**src/rtl/pipeline_fifo.sv**
```systemverilog
// Show-ahead synchronous FIFO that absorbs a stall-free pipeline stream and flags dropped words.
// Optional occupancy output o_level is enabled by defining PIPELINE_FIFO_LEVEL_EN.
module pipeline_fifo #(
  parameter int p_width = 32,
  parameter int p_depth = 4
) (
  input  logic               i_clk,
  input  logic               i_rst,
  input  logic               i_valid,
  input  logic [p_width-1:0] i_data,
  output logic               o_ready,
  output logic               o_valid,
  output logic [p_width-1:0] o_data,
  input  logic               i_ready,
  output logic               o_overflow
`ifdef PIPELINE_FIFO_LEVEL_EN
  ,
  output logic [$clog2(p_depth):0] o_level
`endif
);

  localparam int p_aw = $clog2(p_depth);
  localparam logic [p_aw:0] ptr_one = 1;

  // Handshake: a word moves on a side only in a cycle where its valid and ready
  // are both high at the rising edge. o_ready and o_valid depend only on
  // registered pointers, never on i_valid or i_ready.

  logic [p_width-1:0] mem [p_depth];
  logic [p_aw:0]      wr_ptr;
  logic [p_aw:0]      rd_ptr;
  logic               full;
  logic               empty;
  logic               push;
  logic               pop;

  // The extra MSB separates a full buffer from an empty one when indices match.
  assign empty = (wr_ptr == rd_ptr);
  assign full  = (wr_ptr[p_aw] != rd_ptr[p_aw]) &&
                 (wr_ptr[p_aw-1:0] == rd_ptr[p_aw-1:0]);

  assign push = i_valid && !full;
  assign pop  = !empty && i_ready;

  assign o_ready = !full;
  assign o_valid = !empty;
  assign o_data  = empty ? '0 : mem[rd_ptr[p_aw-1:0]];

  always_ff @(posedge i_clk) begin
    if (i_rst) begin
      wr_ptr <= '0;
      rd_ptr <= '0;
    end else begin
      if (push) wr_ptr <= wr_ptr + ptr_one;
      if (pop)  rd_ptr <= rd_ptr + ptr_one;
    end
  end

  // Storage is deliberately left unreset; o_data masks it while empty.
  always_ff @(posedge i_clk) begin
    if (!i_rst && push) mem[wr_ptr[p_aw-1:0]] <= i_data;
  end

  always_ff @(posedge i_clk) begin
    if (i_rst)                o_overflow <= 1'b0;
    else if (i_valid && full) o_overflow <= 1'b1;
  end

`ifdef PIPELINE_FIFO_LEVEL_EN
  assign o_level = wr_ptr - rd_ptr;
`endif

endmodule

```
**config.mk**
```make
export PLATFORM = asap7
export DESIGN_NAME = pipeline_fifo
export DESIGN_NICKNAME = d
export VERILOG_FILES = /design/src/rtl/pipeline_fifo.sv
export SDC_FILE = /design/constraint.sdc
export NUM_CORES = 1
export LEC_CHECK = 0
export ABC_CLOCK_PERIOD_IN_PS = 290
export BUFFER_PORTS_ARGS = -buffer_cell BUFx2_ASAP7_75t_R
export CORE_UTILIZATION = 64
export CORNER = BC
export DETAILED_ROUTE_END_ITERATION = 7
export PLACE_DENSITY = 0.89
export SLEW_MARGIN = 20
export SYNTH_ARGS = -nofsm -noshare
export SYNTH_HDL_FRONTEND = slang
export SYNTH_SLANG_ARGS = --single-unit
```
**constraint.sdc**
```tcl
# times in ps, capacitances in fF
create_clock -name i_clk -period 290 [get_ports i_clk]
set_clock_uncertainty 15 [all_clocks]
set_input_delay 43.5 -clock i_clk [delete_from_list [all_inputs] [get_ports i_clk]]
set_output_delay 43.5 -clock i_clk [all_outputs]
set_load 2 [all_outputs]
```
==> flow_summary.toml, run 1 <==
[global_routing]
grt_pass1_vias = 6866
grt_max_degree = 85
grt.overflow.total = 0
grt_usage = 0.123
grt_pass1_wl_um = 3260

[placed_design]
portBuffers = 70
gp_congestion = 0.540
placed_cell_area_um2 = 100
hpwl_um = 1170
dp_slack_ps = 37.5
post-place-cells = 880

[clock_network]
cts_max_path_buffers = 2
numCtsBuffers = 17
clk_latency_ps = 62
root_buffer = "BUFx4"
cts_tree = "built"
htreeDepth = 4
clock_sinks = 137
clk_pin_slew_worst_paths_ps = 11

[synthesis]
syn_inst = 766
yosys.area.top_type = "DFFHQNx1"
ys_warn_count = 1
syn_avg_cell_area_um2 = 0.125
syn-cell-area_um2 = 96.1
synth_top_area_frac = 0.416
syn-num-nets = 802
ys_seq_area_frac = 0.416
synth_cell_type_count = 29
synthTopCellsByArea = "DFFHQNx1, OA21x2, OR3x1"
synth_seq_cells = 137

[layout]
postLayoutCellArea_um2 = 113
nets = 918
nFillCells = 666
instances_no_fill = 983
antenna_cells = 0
area_growth_pct = 17.5
drive_above_1_share = 0.470
fin_util = 0.762

[power_and_ir_drop]
clockPowerShare = 0.287
switchingPower_mw = 0.772
pwr-share-comb = 0.298
leakagePower_nw = 70.6
ir_worst_vdd_v = 0.00759
internal-power_mw = 2.13
cellPowerDensity_nw_per_um2 = 25700
switching_share = 0.266
seq_power_share = 0.415

[timing]
period_share = 0.980
fmax_ghz = 3.52
layout_min_cycle_time_ps = 284
tns_ps = 0
setup_ws_ps = 5.75
maxSlewViolCount = 0
setup_viol = 0
rsz0062_at_grt = "true"
max_slew_margin = 0.620
hold_viol_final = 0
tightest_slew_ps = 122

[detailed_routing]
routedWlPerCell_um = 2.12
via_count = 7350
final_antenna_net_count = 0
drtIter0Drc = 193
remaining_drc_errors = 0
routed_wl_um = 2080
firstDrtPassIters = 4
drt-vias-per-instance = 7.48

[hold_path]
hold_class = "input pin to flop"

[setup_path]
max_stage_delay_ps = 56
end_kind = "primary output"
worstPathArrival_ps = 226
worstPathCellList = "BUFx6f, NAND2x1, OA211x2, OA21x2, BUFx2"
critPathMaxFanout = 44
cp_data_required_time_ps = 232
critical-path-slowest-cell = "DFFHQNx3"
crit_buf_inv = 2
cp-start-kind = "flop"
crit_family = "flip-flops"
worstSetupPathType = "flop to primary output"

[die]
die_area_um2 = 203
core_area_um2 = 148
rows = 45
start_util = 0.648
die_h_um = 14.3
die_width_um = 14.3
ioPinCount = 71

[run]
cap_violations = 0

[outcome]
outcome = "completed"
==> Yosys cell counts <==
| library cell | number |
|---|---|
| AND2x2 | 3 |
| BUFx2 | 36 |
| OAI21x1 | 1 |
| OA211x2 | 67 |
| AND4x1 | 1 |
| INVx3 | 1 |
| OA31x2 | 1 |
| OR4x1 | 4 |
| DFFHQNx1 | 137 |
| XOR2x2 | 3 |
| OA22x2 | 1 |
| BUFx6f | 2 |
| NAND2x1 | 66 |
| OR5x1 | 1 |
| XNOR2x2 | 2 |
| INVx1 | 107 |
| BUFx4f | 8 |
| AOI21x1 | 31 |
| AND3x4 | 1 |
| OA21x2 | 128 |
| OR3x1 | 98 |
| NOR2x2 | 3 |
| NOR2x1 | 1 |
| AND3x1 | 6 |
| AO21x1 | 36 |
| BUFx3 | 17 |
| AND2x4 | 1 |
| AOI211x1 | 2 |
| XNOR2x1 | 1 |
==> tightest hold or removal path: stages <==
cell and delay (ps):
BUFx2 13, NAND2x1 11, OA211x2 25
==> state kept, by name, indices dropped and copies added (netlist names), named ones only <==
signal	flops
o_overflow	1
rd_ptr	3
wr_ptr	3
mem	128
==> cells by family after synthesis <==
logic type	after synthesis	share of synthesized area
AO/OA/AOI/OAI	267	0.296
AND/OR/NAND/NOR	185	0.173
buffers and inverters	171	0.105
flip-flops	137	0.416
XOR/XNOR	6	0.0102
==> placed cells by master (no fill, tap or decap), types with 3 or more instances in the layout <==
master	instances
INVx1	106
BUFx10	16
AND2x2	3
AO21x1	36
DFFHQNx1	131
OA211x2	67
OA21x2	128
NAND2x2	11
OR4x1	4
OR3x1	98
DFFHQNx2	5
NOR2x2	3
NAND2x1	55
AND3x1	5
BUFx4f	5
BUFx12	4
XOR2x2	3
BUFx2	137
BUFx3	19
BUFx24	3
AOI21x1	31
==> repair_timing <==
action,in CTS,in global routing
gates resized for setup,11,14
setup endpoints to repair,34,33
hold buffers,65,1
pin swaps,0,19
setup buffers,5,1
hold endpoints to repair,115,3
gates cloned,0,1
==> cell type report <==
cell class	count	area [um^2]	share of cell area
Clock inverter	2	0.146	0.00129
Clock buffer	28	5.72	0.0506
Tap cell	90	2.62	0.0232
Timing Repair Buffer	160	12.7	0.113
Inverter	108	4.80	0.0425
Multi-Input combinational cell	458	46.8	0.415
Sequential cell	137	40.1	0.355
==> per-stage QoR <==
| step | power (mW) | hold WS (ps) |
|---|---|---|
| floorplan | 1.90 | 23.8 |
| global placement | 2.01 | 30.7 |
| detailed placement | 2.03 | 30.9 |
| CTS | 2.88 | 0.898 |
| global route | 2.97 | 4.08 |
| finish | 2.90 | 6.19 |
==> worst paths after layout <==
path                     startpoint              endpoint  slack [ps]  depth (start not counted)
min reg2reg    mem[3][14]$_DFFE_PP_  mem[3][14]$_DFFE_PP_          31                          2
min                         i_ready                  flop           6                          3
max reg2reg  wr_ptr[2]$_SDFFE_PP0P_  mem[2][25]$_DFFE_PP_          35                          5
max                            flop            o_data[26]           6                          5
==> power groups by stage <==
stage	clock, mW	combinational [mW]	sequential, mW
floorplan	0	0.688	1.21
global placement	0	0.795	1.22
detailed placement	0	0.810	1.22
CTS	0.833	0.846	1.20
global route	0.855	0.899	1.22
finish	0.834	0.864	1.21
==> routing by layer <==
layer  global-route usage  wire (um)
M2                  0.263        697
M3                  0.260       1070
M4                 0.0348        252
M5                 0.0369         60
M6                      0          0
M7                      0          0
(Power assumes the default switching activity.)
==> run 2: changes to the inputs <==
--- a/config.mk
+++ b/config.mk
@@ -5,9 +5,10 @@
 export SDC_FILE = /design/constraint.sdc
 export NUM_CORES = 1
 export LEC_CHECK = 0
+export ABC_AREA = 1
 export ABC_CLOCK_PERIOD_IN_PS = 290
 export BUFFER_PORTS_ARGS = -buffer_cell BUFx2_ASAP7_75t_R
-export CORE_UTILIZATION = 64
+export CORE_UTILIZATION = 65
 export CORNER = BC
 export DETAILED_ROUTE_END_ITERATION = 7
 export PLACE_DENSITY = 0.89
==> flow_summary.toml, run 2 <==
[outcome]
outcome = "finished with violations"
violations = "setup timing"

[global_routing]
m4_usage = 0.0299
grt.overflow.total = 0
grt_pass1_wl_um = 3850
grt_usage = 0.115
grt_use_m2 = 0.256
grt_max_degree = 65
grt_use_m3 = 0.244
grt_pass1_vias = 7976
busiest_layer = "M2"

[synthesis]
synth_seq_cells = 137
ys_warn_count = 1
syn_avg_cell_area_um2 = 0.131
yosys.area.top_type = "DFFHQNx1"
syn_inst = 974
ys_seq_area_frac = 0.314
synthTopCellsByArea = "DFFHQNx1, NAND3x1, OA21x2"
synth_commonest_cells = "OA21x2, INVx1, DFFHQNx1"
syn-cell-area_um2 = 127
synth.most_common_cell = "OA21x2"
ys_async_sr_fraction = 0
ys.flop_type = "DFFHQNx1"
synth_top_area_frac = 0.314
syn-num-nets = 1010
synth_cell_type_count = 23

[layout]
final_common_cell = "OA21x2"
largest_reg_flops = 128
final_cell_mix = "OA21x2, INVx1, DFFHQNx1, NAND2x1, OAI21x1"
area_growth_pct = 8.53
nets = 1090
instances_no_fill = 1169
antenna_cells = 0
drive_above_1_share = 0.366
fin_util = 0.719

[detailed_routing]
final_antenna_net_count = 0
via_count = 8536
routedWlPerCell_um = 2.11
routed_wl_um = 2460
drt-vias-per-instance = 7.30
firstDrtPassIters = 4
drtIter0Drc = 146
remaining_drc_errors = 0

[setup_path]
worstSetupPathType = "flop to primary output"
crit_buf_inv = 2
cp-start-kind = "flop"
crit_top_cell = "OA21x2"
crit_family = "compound AO/OA/AOI/OAI gates"
worstPathArrival_ps = 258
cp_data_required_time_ps = 232
critical-path-slowest-cell = "DFFHQNx1"
worstPathCellList = "BUFx10, OA21x2, OA21x2, OA21x2, BUFx2"
end_kind = "primary output"
critPathMaxFanout = 64
max_stage_delay_ps = 46

[power_and_ir_drop]
leakagePower_nw = 88.1
seq_power_share = 0.359
cellPowerDensity_nw_per_um2 = 22000
switching_share = 0.314
switchingPower_mw = 0.953
clockPowerShare = 0.275
pwr-share-comb = 0.366
ir_worst_vdd_v = 0.00671
internal-power_mw = 2.08

[clock_network]
cts_tree = "built"
numCtsBuffers = 17
root_buffer = "BUFx4"
clk_pin_slew_worst_paths_ps = 12
clock_sinks = 137
htreeDepth = 4
cts_max_path_buffers = 2
clk_latency_ps = 64

[timing]
layout_min_cycle_time_ps = 317
max_slew_margin = 0.576
period_share = 1.09
rsz0062_at_grt = "true"
maxSlewViolCount = 0
fmax_ghz = 3.16
setup_viol = 21
setup_ws_ps = -26.8
hold_viol_final = 0
tightest_slew_ps = 136

[die]
die_area_um2 = 256
rows = 51
core_area_um2 = 192
die_h_um = 16.0
die_width_um = 16.0
start_util = 0.663
ioPinCount = 71

[placed_design]
gp_congestion = 0.552
hpwl_um = 1510
post-place-cells = 1070
portBuffers = 70

[run]
cap_violations = 0

[hold_path]
hold_class = "input pin to flop"
[run 2: worst register-to-register path, delay by kind of cell (launching register included)]
family,cells,stage delay (ps)
simple gates,4,77
buf+inv,2,52
flops,1,44
compound gates,1,31
xor+xnor,1,22
[run 2: metrics by stage]
step	setup WS [ps]	power [mW]	area [um^2]	setup TNS (ps)	hold slack [ps]
floorplan	62.6	2.04	127	0	26.1
global placement	45.3	2.12	126	0	26.8
detailed placement	41.8	2.14	126	0	27.4
CTS	0.254	2.98	135	0	0.451
global route	-4.25	3.11	138	-55.2	0.180
finish	-26.8	3.03	138	-469	1.64
[run 2: repair_timing]
action                                 4_1_cts  5_1_grt
hold buffers                                39       11
pin swaps                                    1        4
resized for setup                           12       35
gates cloned                                 0        3
endpoints found under the hold margin      134       21
setup endpoints to repair                   33       32
setup buffers                                6        8
[run 2: routing by layer]
metal / routed length, um / up-vias
M1: - / 3275
M5: 68 / 0
M4: 297 / 76
M6: 0 / 0
M2: 824 / 4607
M7: 0 / -
M3: 1270 / 578
[run 2: worst paths after layout]
kind | start | to | slack (ps) | cells past startpoint
max | flop | o_data[0] | -27 | 5
min | i_data[29] | mem[2][29]$_DFFE_PP_ | 2 | 4
max reg2reg | rd_ptr[0]$_SDFFE_PP0P_ | mem[2][9]$_DFFE_PP_ | 45 | 8
min reg2reg | mem[1][30]$_DFFE_PP_ | mem[1][30]$_DFFE_PP_ | 28 | 3
[run 2: kinds of logic after synthesis]
| kind of cell | count (synthesis) | share of synthesized area |
|---|---|---|
| AO/OA/AOI/OAI | 300 | 0.256 |
| buffers and inverters | 248 | 0.149 |
| AND/OR/NAND/NOR | 281 | 0.271 |
| flip-flops | 137 | 0.314 |
| XOR/XNOR | 8 | 0.0101 |
[run 2: power groups by stage]
stage | Clock [mW] | Sequential, mW | Combinational [mW]
final | 0.833 | 1.09 | 1.11
after global routing | 0.858 | 1.10 | 1.16
after CTS | 0.834 | 1.09 | 1.06
after detailed placement | 0 | 1.11 | 1.02
after global placement | 0 | 1.11 | 1.01
after floorplan | 0 | 1.11 | 0.935
[run 2: area by class of cell]
cell class / count / area, um^2
flip-flops and latches: 137 / 40.0
fillers: 819 / 53.8
repair buffers: 169 / 14.5
inverters: 140 / 6.21
multi-input cells: 589 / 68.4
clock buffers: 30 / 5.73
well taps: 102 / 2.97
clock inverters: 2 / 0.146
==> run 3: changes to the inputs <==
--- a/config.mk
+++ b/config.mk
@@ -6,12 +6,12 @@
 export NUM_CORES = 1
 export LEC_CHECK = 0
 export ABC_AREA = 1
-export ABC_CLOCK_PERIOD_IN_PS = 290
+export ABC_CLOCK_PERIOD_IN_PS = 260
 export BUFFER_PORTS_ARGS = -buffer_cell BUFx2_ASAP7_75t_R
-export CORE_UTILIZATION = 65
+export CORE_UTILIZATION = 55
 export CORNER = BC
 export DETAILED_ROUTE_END_ITERATION = 7
-export PLACE_DENSITY = 0.89
+export PLACE_DENSITY = 0.81
 export SLEW_MARGIN = 20
 export SYNTH_ARGS = -nofsm -noshare
 export SYNTH_HDL_FRONTEND = slang
==> constraint.sdc (replaced) <==
# times in ps, capacitances in fF
create_clock -name i_clk -period 260 [get_ports i_clk]
set_clock_uncertainty 15 [all_clocks]
set_input_delay 39 -clock i_clk [delete_from_list [all_inputs] [get_ports i_clk]]
set_output_delay 39 -clock i_clk [all_outputs]
set_load 2 [all_outputs]
==> flow_summary.toml, run 3 (synthesis results as in run 2) <==
[layout]
antenna_cells = 0
drive_above_1_share = 0.385
final_cell_mix = "OA21x2, INVx1, DFFHQNx1, NAND2x1, OAI21x1"
fin_util = 0.619
largest_reg_flops = 128
area_growth_pct = 11.7
final_common_cell = "OA21x2"
nets = 1123

[die]
die_width_um = 17.2
die_h_um = 17.2
start_util = 0.554
ioPinCount = 71
rows = 56
core_area_um2 = 229
die_area_um2 = 296

[clock_network]
clk_latency_ps = 61
numCtsBuffers = 17
clock_sinks = 137
root_buffer = "BUFx4"
cts_max_path_buffers = 2
cts_tree = "built"
clk_pin_slew_worst_paths_ps = 12
htreeDepth = 4

[setup_path]
crit_top_cell = "OA21x2"
worstSetupPathType = "flop to primary output"
end_kind = "primary output"
critical-path-slowest-cell = "DFFHQNx2"
reg2reg_depth = 8
cp-start-kind = "flop"
cp_data_required_time_ps = 206
max_stage_delay_ps = 53
worstPathCellList = "BUFx16f, OA21x2, OA21x2, OA21x2, BUFx3"
path_depth = 5
critPathMaxFanout = 32
crit_family = "compound AO/OA/AOI/OAI gates"
worstPathArrival_ps = 243
crit_buf_inv = 2

[timing]
setup_ws_ps = -37.2
hold_viol_final = 0
rsz0062_at_grt = "true"
layout_min_cycle_time_ps = 297
max_slew_margin = 0.612
setup_viol = 32
tns_ps = -792
maxSlewViolCount = 0
hold_slack_ps = 5.24
fmax_ghz = 3.36
period_share = 1.14
tightest_slew_ps = 124

[outcome]
outcome = "finished with violations"
violations = "setup timing"

[detailed_routing]
routedWlPerCell_um = 2.11
drtIter0Drc = 135
m3_length_um = 1280
drt-vias-per-instance = 7.07
final_antenna_net_count = 0
via_count = 8567
routed_wl_um = 2550
m2Wirelength_um = 925
remaining_drc_errors = 0
firstDrtPassIters = 4
wl_m4_um = 288

[hold_path]
hold_class = "input pin to flop"
hold-path-cell-count = 5

[run]
cap_violations = 0

[global_routing]
grt_usage = 0.107
grt_max_degree = 35
grt_pass1_wl_um = 4090
grt.overflow.total = 0
grt_pass1_vias = 8170

[placed_design]
hpwl_um = 1530
portBuffers = 70
dp_slack_ps = 16.0
gp_congestion = 0.543

[power_and_ir_drop]
ir_worst_vdd_v = 0.00727
cellPowerDensity_nw_per_um2 = 24500
leakagePower_nw = 91.6
finalPower_mw = 3.48
==> run 3: changes by cell type in the layout (fill, tap and decap cells not counted), sizes merged <==
| cell | before | now |
|---|---|---|
| BUF | 199 | 230 |
| INV | 142 | 144 |
==> run 3: final timing paths <==
kind / from / end / slack (ps)
worst max-delay path: flop / o_data[1] / -37
worst min-delay path: i_data[16] / mem[3][16]$_DFFE_PP_ / 5
worst max register to register: rd_ptr[0]$_SDFFE_PP0P_ / mem[2][11]$_DFFE_PP_ / 12
worst min register to register: mem[3][27]$_DFFE_PP_ / mem[3][27]$_DFFE_PP_ / 28
==> run 3: layout make-up <==
class / instances / area [um^2]
Clock buffer: 28 / 6.04
Clock inverter: 4 / 0.365
Fill cell: 1107 / 87.4
Inverter: 140 / 6.23
Multi-Input combinational cell: 589 / 68.4
Sequential cell: 137 / 40.0
Tap cell: 112 / 3.27
Timing Repair Buffer: 202 / 17.7
==> run 3: metal layers <==
metal / global-route usage / share of wire
M7: 0 / 0
M6: 0 / 0
M5: 0.0243 / 0.024
M4: 0.0276 / 0.11
M3: 0.218 / 0.50
M2: 0.253 / 0.36
==> run 3: worst reg2reg max path: cells and delay by family, from the launching register on <==
family	cells	stage delay [ps]
AND/OR/NAND/NOR	4	84
buffers and inverters	2	49
flip-flops	1	44
AO/OA/AOI/OAI	1	30
XOR/XNOR	1	22
==> run 3: repair_timing <==
action                     in CTS  in global routing
setup endpoints to repair      33                 33
pin swaps                       1                  2
hold buffers                   73                  2
gates cloned                    5                  1
gates resized for setup        53                  7
hold endpoints to repair      136                  3
setup buffers                  10                  2
==> run 3: stage by stage <==
stage	cell area (um^2)	std cells
2_1_floorplan	127	974
6_report	142	1212
3_3_place_gp	127	1087
4_1_cts	141	1207
5_1_grt	142	1212
3_5_place_dp	127	1087
==> run 3: power breakdown <==
group          internal, mW  switching [mW]  total (mW)
registers              1.15          0.0601        1.21
logic                 0.576           0.688        1.26
clock network         0.661           0.344        1.01
